`src/rtl/ucie_ctl_sb_rx_fsm.sv`:
```
// Sideband RX controller: assembles NC-bit RDI sideband phases into a
// 64-bit header plus an optional 64-bit data word, holds the message for the
// CTL layer under a valid/ack handshake and returns one credit per message.
module ucie_ctl_sb_rx_fsm #(
    parameter int NC = 8
) (
    input  logic          i_clk,
    input  logic          i_rst,
    input  logic [NC-1:0] i_pl_cfg,
    input  logic          i_pl_cfg_vld,
    output logic          o_lp_cfg_crd,
    output logic [63:0]   o_sb_rx_hdr,
    output logic [63:0]   o_sb_rx_data,
    output logic          o_sb_rx_has_data,
    output logic          o_sb_rx_vld,
    input  logic          i_sb_rx_ack,
    output logic          o_busy,
    output logic          o_err_overflow
);

    localparam int         P       = 64 / NC;
    localparam logic [2:0] PH_LAST = 3'(P - 1);

    localparam logic [1:0] ST_IDLE = 2'd0;
    localparam logic [1:0] ST_HDR  = 2'd1;
    localparam logic [1:0] ST_DATA = 2'd2;
    localparam logic [1:0] ST_HOLD = 2'd3;

    // Opcodes (header bits [4:0]) whose message carries a data word.
    function automatic logic op_has_data(input logic [4:0] op);
        case (op)
            5'b00001, 5'b00011, 5'b00101,
            5'b01001, 5'b01011, 5'b01101,
            5'b10001, 5'b11001, 5'b11011: op_has_data = 1'b1;
            default:                      op_has_data = 1'b0;
        endcase
    endfunction

    logic [1:0]  state_q, state_d;
    logic [2:0]  ph_q, ph_d;
    logic [63:0] hdr_q, hdr_d;
    logic [63:0] data_q, data_d;
    logic        has_data_q, has_data_d;
    logic        vld_q, vld_d;
    logic        busy_q, busy_d;
    logic        crd_q, crd_d;
    logic        ovf_q, ovf_d;

    // Next-state, phase capture, and handshake/overflow pulse decode.
    always_comb begin
        state_d    = state_q;
        ph_d       = ph_q;
        hdr_d      = hdr_q;
        data_d     = data_q;
        has_data_d = has_data_q;
        crd_d      = 1'b0;
        ovf_d      = 1'b0;
        case (state_q)
            ST_IDLE: begin
                if (i_pl_cfg_vld) begin
                    // Phase 0 starts a fresh message; upper header bits are
                    // filled by the remaining phases.
                    hdr_d      = 64'(i_pl_cfg);
                    data_d     = 64'd0;
                    has_data_d = op_has_data(i_pl_cfg[4:0]);
                    ph_d       = 3'd1;
                    state_d    = ST_HDR;
                end else begin
                    state_d = ST_IDLE;
                end
            end
            ST_HDR: begin
                if (i_pl_cfg_vld) begin
                    hdr_d[int'(ph_q) * NC +: NC] = i_pl_cfg;
                    if (ph_q == PH_LAST) begin
                        ph_d    = 3'd0;
                        state_d = has_data_q ? ST_DATA : ST_HOLD;
                    end else begin
                        ph_d = ph_q + 3'd1;
                    end
                end else begin
                    ph_d = ph_q;
                end
            end
            ST_DATA: begin
                if (i_pl_cfg_vld) begin
                    data_d[int'(ph_q) * NC +: NC] = i_pl_cfg;
                    if (ph_q == PH_LAST) begin
                        ph_d    = 3'd0;
                        state_d = ST_HOLD;
                    end else begin
                        ph_d = ph_q + 3'd1;
                    end
                end else begin
                    ph_d = ph_q;
                end
            end
            ST_HOLD: begin
                // Buffer is full: any incoming phase is dropped and flagged.
                ovf_d = i_pl_cfg_vld;
                if (i_sb_rx_ack) begin
                    state_d = ST_IDLE;
                    crd_d   = 1'b1;
                end else begin
                    state_d = ST_HOLD;
                end
            end
            default: begin
                state_d = ST_IDLE;
                ph_d    = 3'd0;
            end
        endcase
        vld_d  = (state_d == ST_HOLD);
        busy_d = (state_d == ST_HDR) || (state_d == ST_DATA);
    end

    // State and output registers; reset drops any partial message without a credit.
    always_ff @(posedge i_clk or posedge i_rst) begin
        if (i_rst) begin
            state_q    <= ST_IDLE;
            ph_q       <= 3'd0;
            hdr_q      <= 64'd0;
            data_q     <= 64'd0;
            has_data_q <= 1'b0;
            vld_q      <= 1'b0;
            busy_q     <= 1'b0;
            crd_q      <= 1'b0;
            ovf_q      <= 1'b0;
        end else begin
            state_q    <= state_d;
            ph_q       <= ph_d;
            hdr_q      <= hdr_d;
            data_q     <= data_d;
            has_data_q <= has_data_d;
            vld_q      <= vld_d;
            busy_q     <= busy_d;
            crd_q      <= crd_d;
            ovf_q      <= ovf_d;
        end
    end

    assign o_lp_cfg_crd     = crd_q;
    assign o_sb_rx_hdr      = hdr_q;
    assign o_sb_rx_data     = data_q;
    assign o_sb_rx_has_data = has_data_q;
    assign o_sb_rx_vld      = vld_q;
    assign o_busy           = busy_q;
    assign o_err_overflow   = ovf_q;

endmodule
```
`config.mk`:
```
export PLATFORM = ihp-sg13g2
export DESIGN_NAME = ucie_ctl_sb_rx_fsm
export DESIGN_NICKNAME = d
export VERILOG_FILES = /design/src/rtl/ucie_ctl_sb_rx_fsm.sv
export SDC_FILE = /design/constraint.sdc
export NUM_CORES = 1
export LEC_CHECK = 0
export CAP_MARGIN = 25
export CORE_MARGIN = 30
export CORE_UTILIZATION = 64
export DETAILED_ROUTE_END_ITERATION = 10
export DONT_BUFFER_PORTS = 1
export HOLD_SLACK_MARGIN = 0.06
export PLACE_DENSITY = 0.95
export SLEW_MARGIN = 20
export SYNTH_ARGS = -nofsm -noshare
export SYNTH_HDL_FRONTEND = slang
export SYNTH_SLANG_ARGS = --single-unit
```
`constraint.sdc`:
```
create_clock -name i_clk -period 6.4 [get_ports i_clk]
set_input_delay 0.64 -clock i_clk [delete_from_list [all_inputs] [get_ports i_clk]]
set_output_delay 0.64 -clock i_clk [all_outputs]
set_load 0.01 [all_outputs]
```
==> results of run 1 <==
## power by group through the flow
stage,combinational [mW],clock (mW),sequential [mW]
after floorplan,0.517,0,1.59
after global placement,0.538,0,1.67
after detailed placement,0.563,0,1.67
after CTS,0.573,0.626,1.66
after global routing,0.636,0.669,1.67
final,0.585,0.624,1.65
## cell families (layout without fill, tap and decap cells)
family          after synthesis  in the layout  synth area share [%]
flops                       138            138                  55.3
mux                          57             57                  8.46
buf+inv                     127            208                  9.50
simple gates                126            126                  12.3
compound gates              173            173                  14.4
## metrics by stage
step	setup slack, ns	std cells	hold WS (ns)
after global placement	4.55	643	0.346
after floorplan	3.20	621	0.305
after global routing	4.68	702	0.265
final	4.81	702	0.295
after CTS	4.81	702	0.282
after detailed placement	4.50	643	0.346
## worst max path at each step
stage	to	depth (start not counted)	slack (ns)	from
after CTS	o_sb_rx_data[42]	8	4.81	state_q[1]
after global routing	o_sb_rx_data[42]	8	4.68	state_q[1]
after floorplan	o_busy	1	3.20	i_rst
after global placement	o_sb_rx_hdr[14]	6	4.55	i_pl_cfg_vld
final	o_sb_rx_data[42]	8	4.81	state_q[1]
after detailed placement	o_sb_rx_hdr[33]	5	4.50	i_rst
## registers in the layout, summed over array words and instances (netlist names)
signal and cells:
o_busy 1, o_err_overflow 1, o_lp_cfg_crd 1, o_sb_rx_data 64
o_sb_rx_has_data 1, o_sb_rx_hdr 64, o_sb_rx_vld 1, ph_q 3
state_q 2
## layer usage
metal   vias up  track usage [%]
Metal3      177             14.1
Metal5        -                0
Metal1     2436                -
Metal4        3            0.215
Metal2     2501             24.2
## cells in the mapped netlist, types with 3 or more instances
master	count	area, µm²
dfrbpq_1	138	6760
o21ai_1	66	599
inv_1	60	327
mux2_1	57	1030
a21oi_1	50	454
a21o_1	46	584
or4_1	24	348
buf_4	23	334
buf_2	19	172
nor3_1	16	145
nor4_1	15	163
buf_1	14	102
and2_1	13	118
a22oi_1	10	108
buf_8	9	212
nor4_2	9	196
nor2_2	8	87.1
nand2b_1	6	54.4
nor3_2	6	98.0
nand3_1	5	45.4
nand2_1	4	29.0
nand3b_1	4	50.8
nand4_1	4	43.5
nor2b_1	3	27.2
or3_1	3	38.1
## worst max-delay path, delay by kind of cell, from the launching register on
| family | cells | cell delay [ns] |
|---|---|---|
| flip-flops | 1 | 0.28 |
| buffers and inverters | 5 | 0.69 |
| AO/OA/AOI/OAI | 1 | 0.12 |
| AND/OR/NAND/NOR | 2 | 0.38 |
## cell type report
class                   count  area, µm²  share of cell area, %
clock inverters            10       54.4                  0.421
inverters                  62        341                   2.64
clock buffers              49        856                   6.62
flip-flops and latches    138       6760                   52.2
multi-input cells         356       4300                   33.2
repair buffers             87        631                   4.88
==> metrics.cfg, run 1 <==
[drt]
drtPass1Iterations = 6
num_vias = 5117
wl_metal2_um = 14400
final_antenna_net_count = 0
routed-wl-metal3_um = 12100
drt_iter0_drc = 431
wl_per_cell_um = 39.8
wl_metal4_um = 1300
drt_wl_total_um = 27900
route.detailed.drc = 0
routed.top_layer = Metal5
viasPerCell = 7.29

[synthesis]
synthCells = 621
synthesis.area_um2 = 12200
ys_ff_latch = 138
seq_area_frac_synth_pct = 55.3
synth_warnings = 1
synth_top_flop_cell = dfrbpq_1
avgSynthCellArea_um2 = 19.7
ys_types = 31
syn-num-nets = 633

[worst_setup_path]
path_max_fanout = 8
timing.rr.start = state_q[1]
ff2ff_path_depth = 8
worstSetupStartpointType = flop
path_class = reg -> reg
worstPathRequired_ns = 6.71
crit_arrival_ns = 1.90
end_kind = flop
crit_path_frequent_cell = buf_1
path_cells = nand3b_1 -> buf_1 -> buf_1 -> buf_1 -> buf_1 -> buf_1 -> nor4_1 -> a21o_1
rrSetupSlack_ns = 4.81
cpPeakStageDelay_ns = 0.28
critical-path-slowest-cell = dfrbpq_1
timing.rr.end = o_sb_rx_data[42]

[cts]
cts_resized = 0
clock_latency_ns = 0.43
root_buffer = buf_4
cts_buffer_depth = 3
cts.clk_slew.worst_paths_ns = 0.04
cts_made_buffers = 49
cts_tree = done
cts.sinks = 138
cts_hold_buffers = 0
htreeDepth = 5
postCtsSetupBuffers = 0

[die]
tap_cells = 0
dieWidth_um = 198
core_um2 = 18700
fp.dieH_um = 198
die_area_um2 = 39300
ios = 145
row_count = 36
start_util_pct = 65.2

[final_layout]
mostFrequentLayoutCells = 138 x dfrbpq_1, 87 x buf_1, 70 x inv_1
area_delta_synth_final_pct = 5.91
fillerInstances = 779
fin_util_pct = 69.0
antennaDiodeCount = 0
final_design_area_no_fill_um2 = 12900
layout.cells.most_common = dfrbpq_1
fin_nets = 706
drive_gt1_share_pct = 10.8

[placement]
dp_hpwl_um = 21200
place.gp.congestion = 0.572
place_area_um2 = 12000
port_buffers = 0

[power_and_ir_drop]
total_power_mw = 2.85
p_int_mw = 2.07
seqPwrFrac_pct = 57.6
pwr_density_cell_nw_per_um2 = 221
leakagePower_nw = 455
combPwrFrac_pct = 20.5
p_sw_mw = 0.781
vdd_ir_drop_max_mv = 2.69
clkPwrFrac_pct = 21.9
swShare_pct = 27.4

[global_routing]
grt-ovfl-total = 0
grt_pass1_vias = 5044
grt_max_degree = 17
antenna_found_initial = 0
grt_pass1_wl_um = 40900
grt_use_total_pct = 9.35

[timing]
final-hold-violation-count = 0
tns_ns = 0
drv_fanout = 1
period_share_pct = 24.8
rsz0062_at_grt = false
max_slew_margin_pct = 74.1
setup_viol = 0
worstMarginPinSlew_ns = 0.650
period_minus_slack_ns = 1.59
final-max-slew-violation-count = 0
fmax_mhz = 629
skew_ns = 0.0125

[worst_hold_path]
min-delay-start = i_pl_cfg_vld
hp-class = in -> reg
whs_endpoint = ph_q[2]
hold_depth = 1

[outcome]
violations = max-fanout violations
status = finished with violations

[flow_run]
max_cap_violations = 0

Note: power is estimated with default switching activity, not from simulation.
==> run 2, diff against run 1 <==
--- a/config.mk
+++ b/config.mk
@@ -7,11 +7,11 @@
 export LEC_CHECK = 0
 export CAP_MARGIN = 25
 export CORE_MARGIN = 30
-export CORE_UTILIZATION = 64
+export CORE_UTILIZATION = 62
 export DETAILED_ROUTE_END_ITERATION = 10
 export DONT_BUFFER_PORTS = 1
 export HOLD_SLACK_MARGIN = 0.06
-export PLACE_DENSITY = 0.95
+export PLACE_DENSITY = 0.93
 export SLEW_MARGIN = 20
 export SYNTH_ARGS = -nofsm -noshare
 export SYNTH_HDL_FRONTEND = slang
==> constraint.sdc (replaced) <==
create_clock -name i_clk -period 1.55 [get_ports i_clk]
set_input_delay 0.155 -clock i_clk [delete_from_list [all_inputs] [get_ports i_clk]]
set_output_delay 0.155 -clock i_clk [all_outputs]
set_load 0.01 [all_outputs]
==> run 2 against run 1 <==
The run still ends with max-fanout violations unresolved; highest routed layer unchanged; non-clock buffer count up 28; critical path type unchanged; die area up 2.2%; sequential share of layout area down 3.7 points.
==> metrics.cfg, run 2 (synthesis results as in run 1) <==
[worst_setup_path]
end_kind = flop
worstPathRequired_ns = 1.77
crit_path_frequent_cell = buf_1
cpPeakStageDelay_ns = 0.30
cp.depth = 5
timing.rr.start = state_q[0]
timing.rr.end = o_sb_rx_data[35]
path_class = reg -> reg
rrSetupSlack_ns = 0.20
critical-path-slowest-cell = nor3_2
path_cells = buf_1 -> nand2b_1 -> buf_1 -> nor3_2 -> o21ai_1
crit_buf_inv = 2
critPathTopFamily = simple AND/OR/NAND/NOR gates
ff2ff_path_depth = 5
worstSetupStartpointType = flop
crit_arrival_ns = 1.57
path_max_fanout = 8

[final_layout]
finalNonFillerCells = 730
mostFrequentLayoutCells = 138 x dfrbpq_1, 101 x buf_1, 69 x inv_1
area_delta_synth_final_pct = 13.9
fin_nets = 734
antennaDiodeCount = 0
layout.cells.most_common = dfrbpq_1
fillerInstances = 796
fin_util_pct = 71.2
drive_gt1_share_pct = 11.0

[flow_run]
max_cap_violations = 0

[global_routing]
grt_pass1_wl_um = 42300
grt_use_total_pct = 9.66
grt_pass1_vias = 5165
grt-ovfl-total = 0
antenna_found_initial = 0
grt_max_degree = 17

[timing]
period_share_pct = 87.0
final-max-slew-violation-count = 0
skew_ns = 0.00847
drv_fanout = 1
tns_ns = 0
fmax_mhz = 742
worstMarginPinSlew_ns = 0.417
rsz0062_at_grt = false
max_slew_margin_pct = 83.4
period_minus_slack_ns = 1.35
setup_viol = 0
final-hold-violation-count = 0

[power_and_ir_drop]
total_power_mw = 13.7
seqPwrFrac_pct = 49.6
vdd_ir_drop_max_mv = 9.83
p_int_mw = 10.1
clkPwrFrac_pct = 32.1
leakagePower_nw = 464
p_sw_mw = 3.56
swShare_pct = 26.0
combPwrFrac_pct = 18.3
pwr_density_cell_nw_per_um2 = 985

[cts]
cts.clk_slew.worst_paths_ns = 0.03
htreeDepth = 5
root_buffer = buf_8
cts.sinks = 138
cts_resized = 0
postCtsSetupBuffers = 0
cts_tree = done
clock_latency_ns = 0.37
cts_buffer_depth = 3
cts_made_buffers = 49

[drt]
drt_iter0_drc = 458
wl_per_cell_um = 40.2
viasPerCell = 7.33
final_antenna_net_count = 0
num_vias = 5354
drtPass1Iterations = 5
drt_wl_total_um = 29300
route.detailed.drc = 0

[placement]
dp_hpwl_um = 21900
dp.cells = 659
place.gp.congestion = 0.532
port_buffers = 0

[worst_hold_path]
whs_endpoint = o_sb_rx_hdr[56]
min-delay-start = i_pl_cfg[0]
hp-class = in -> reg
hold_depth = 2

[die]
die_area_um2 = 40200
fp.dieH_um = 200
ios = 145
row_count = 37
core_um2 = 19500
start_util_pct = 62.5
tap_cells = 0
dieWidth_um = 200

[outcome]
violations = max-fanout violations
status = finished with violations

## run 2: cell count changes in the layout (fill, tap and decap cells not counted), moves of 2 or more
cell,before,now
buf_2,0,2
buf_4,33,0
buf_16,0,16
dlygate4sd3_1,0,11
buf_1,87,101
buf_8,16,34
## run 2: repair_timing
action / 4_1_cts / 5_1_grt
endpoints found under the hold margin: 21 / 0
setup endpoints to repair: 0 / 0
hold buffers: 11 / 0
## run 2: layer usage
metal	GRT usage, %	share of wire, %	routed length [µm]
Metal2	24.9	52	15300
Metal3	14.2	42	12300
Metal4	0.767	5.7	1660
Metal5	0	0.20	59
## run 2: per-stage QoR
stage / hold slack [ns] / area (µm²) / worst slack [ns]
2_1_floorplan: 0.254 / 12200 / 0.587
3_3_place_gp: 0.253 / 12200 / 0.301
3_5_place_dp: 0.257 / 12200 / 0.260
4_1_cts: 0.0626 / 13900 / 0.229
5_1_grt: 0.0888 / 13900 / 0.127
6_report: 0.0823 / 13900 / 0.202
## run 2: worst max path at each step
stage                     startpoint               end  slack (ns)
after global routing      state_q[1]  o_sb_rx_data[52]        0.13
after floorplan                i_rst            o_busy        0.59
after detailed placement  state_q[1]  o_sb_rx_data[50]        0.26
after global placement    state_q[0]  o_sb_rx_data[20]        0.30
after CTS                 state_q[0]   o_sb_rx_data[9]        0.23
final                     state_q[0]  o_sb_rx_data[35]        0.20
## run 2: cell type report
cell class | instances | area (µm²) | area share (%)
clock buffers | 49 | 1500 | 10.8
flip-flops and latches | 138 | 6760 | 48.6
multi-input cells | 356 | 4300 | 30.9
clock inverters | 10 | 54.4 | 0.391
inverters | 62 | 347 | 2.49
repair buffers | 115 | 954 | 6.86
## run 2: worst register-to-register path: stages (launching register included)
cell	delay, ns
dfrbpq_1	0.21
buf_1	0.14
nand2b_1	0.20
buf_1	0.20
nor3_2	0.30
o21ai_1	0.16
## run 2: power groups by stage
stage,registers (mW),clock network [mW],logic [mW]
floorplan,6.54,0,2.13
global placement,6.86,0,2.26
detailed placement,6.90,0,2.40
CTS,6.86,4.40,2.46
global route,6.92,4.58,2.72
finish,6.81,4.39,2.51
==> run 3, diff against run 2 <==
--- a/config.mk
+++ b/config.mk
@@ -11,6 +11,7 @@
 export DETAILED_ROUTE_END_ITERATION = 10
 export DONT_BUFFER_PORTS = 1
 export HOLD_SLACK_MARGIN = 0.06
+export MAX_ROUTING_LAYER = Metal4
 export PLACE_DENSITY = 0.93
 export SLEW_MARGIN = 20
 export SYNTH_ARGS = -nofsm -noshare
==> run 3 against run 2 <==
The flow still finishes with violations (max-fanout violations); cell area stayed put; combinational power hardly changed; first-iteration DRC count stayed put; critical path depth stayed put; sequential share of layout area stayed put; worst hold slack worse by 0.0067 ns; wire length is 0.17% lower; critical path type unchanged; critical endpoint unchanged; highest routed layer is now Metal4.
==> metrics.cfg, run 3 (synthesis results as in run 1) <==
[worst_hold_path]
hp-class = in -> reg
min-delay-start = i_pl_cfg[0]

[global_routing]
globalRoute.busiestLayer = Metal2
grt_pass1_wl_um = 42500
antenna_found_initial = 0
grt-ovfl-total = 0
metal2_usage_pct = 25.0
grt_max_degree = 17
grt_use_total_pct = 13.4
grt_pass1_vias = 5152
metal4_usage_pct = 0.734
use_metal3_pct = 14.2

[cts]
clock_latency_ns = 0.37
cts.clk_slew.worst_paths_ns = 0.03
cts_tree = done
cts_buffer_depth = 3
cts.sinks = 138
cts_resized = 0
cts_made_buffers = 49
postCtsSetupBuffers = 0
htreeDepth = 5
root_buffer = buf_8

[power_and_ir_drop]
vdd_ir_drop_max_mv = 9.79
total_power_mw = 13.7
leakagePower_nw = 464
pwr_density_cell_nw_per_um2 = 985

[worst_setup_path]
timing.rr.start = state_q[0]
end_kind = flop
worstPathRequired_ns = 1.78
crit_arrival_ns = 1.58
path_class = reg -> reg
worstSetupStartpointType = flop
startpoint = state_q[0]
path_max_fanout = 8

[die]
fp.dieH_um = 200
row_count = 37
dieWidth_um = 200
ios = 145
core_um2 = 19500
tap_cells = 0
die_area_um2 = 40200
start_util_pct = 62.5

[timing]
rsz0062_at_grt = false
period_minus_slack_ns = 1.36
final-max-slew-violation-count = 0
drv_fanout = 1
period_share_pct = 87.5
max_slew_margin_pct = 83.6
whs_ns = 0.0755
worstMarginPinSlew_ns = 0.411
tns_ns = 0
setup_viol = 0
fmax_mhz = 737
final-hold-violation-count = 0
skew_ns = 0.00835

[drt]
drtPass1Iterations = 4
wl_per_cell_um = 40.1
route.detailed.drc = 0
num_vias = 5310
final_antenna_net_count = 0
drt_wl_total_um = 29300
drt_iter0_drc = 458
viasPerCell = 7.27

[placement]
dp.cells = 659
place.gp.congestion = 0.660
dp_hpwl_um = 21900
port_buffers = 0

[final_layout]
antennaDiodeCount = 0
mostFrequentLayoutCells = 138 x dfrbpq_1, 101 x buf_1, 69 x inv_1
layout.cells.most_common = dfrbpq_1
drive_gt1_share_pct = 11.0
area_delta_synth_final_pct = 13.9
fin_nets = 734
fillerInstances = 796
fin_util_pct = 71.2
finalNonFillerCells = 730

[flow_run]
max_cap_violations = 0

[outcome]
status = finished with violations
violations = max-fanout violations

-- run 3: critical path: stages, from the launching register on --
cell      delay, ns
dfrbpq_1       0.21
buf_1          0.14
nand2b_1       0.20
buf_1          0.20
nor3_2         0.30
o21ai_1        0.16
-- run 3: where the power goes --
| part | internal (mW) | switching (mW) | total (mW) |
|---|---|---|---|
| logic | 0.983 | 1.53 | 2.51 |
| clock network | 3.07 | 1.31 | 4.38 |
| registers | 6.09 | 0.718 | 6.81 |
| total | 10.2 | 3.56 | 13.7 |
-- run 3: cell type report --
cell class	count	area [µm²]	area share, %
multi-input cells	356	4300	30.9
flip-flops and latches	138	6760	48.6
inverters	62	347	2.49
clock buffers	49	1500	10.8
repair buffers	115	954	6.86
clock inverters	10	54.4	0.391
-- run 3: routing by layer --
metal,wire length (µm),share of wire [%]
Metal4,1550,5.3
Metal5,0,0
Metal3,12300,42
Metal2,15400,53
-- run 3: path summary, 6_finish.rpt --
kind / endpoint / depth (start not counted) / slack, ns
worst min register to register: o_sb_rx_data[49] / 1 / 0.35
worst max register to register: o_sb_rx_data[35] / 5 / 0.19
max in group asynchronous: o_sb_rx_data[33] / 3 / 1.06
worst max-delay path: o_sb_rx_data[35] / 5 / 0.19
worst min-delay path: o_sb_rx_hdr[56] / 2 / 0.08
min in group asynchronous: o_sb_rx_hdr[20] / 2 / 0.12
-- run 3: per-stage QoR --
stage	area (µm²)	setup slack (ns)
floorplan	12200	0.587
global placement	12200	0.301
detailed placement	12200	0.260
CTS	13900	0.229
global route	13900	0.127
finish	13900	0.194
-- run 3: what timing repair did --
item / in CTS / in global routing
hold buffers: 11 / 0
hold endpoints to repair: 21 / 0
setup endpoints to repair: 0 / 0
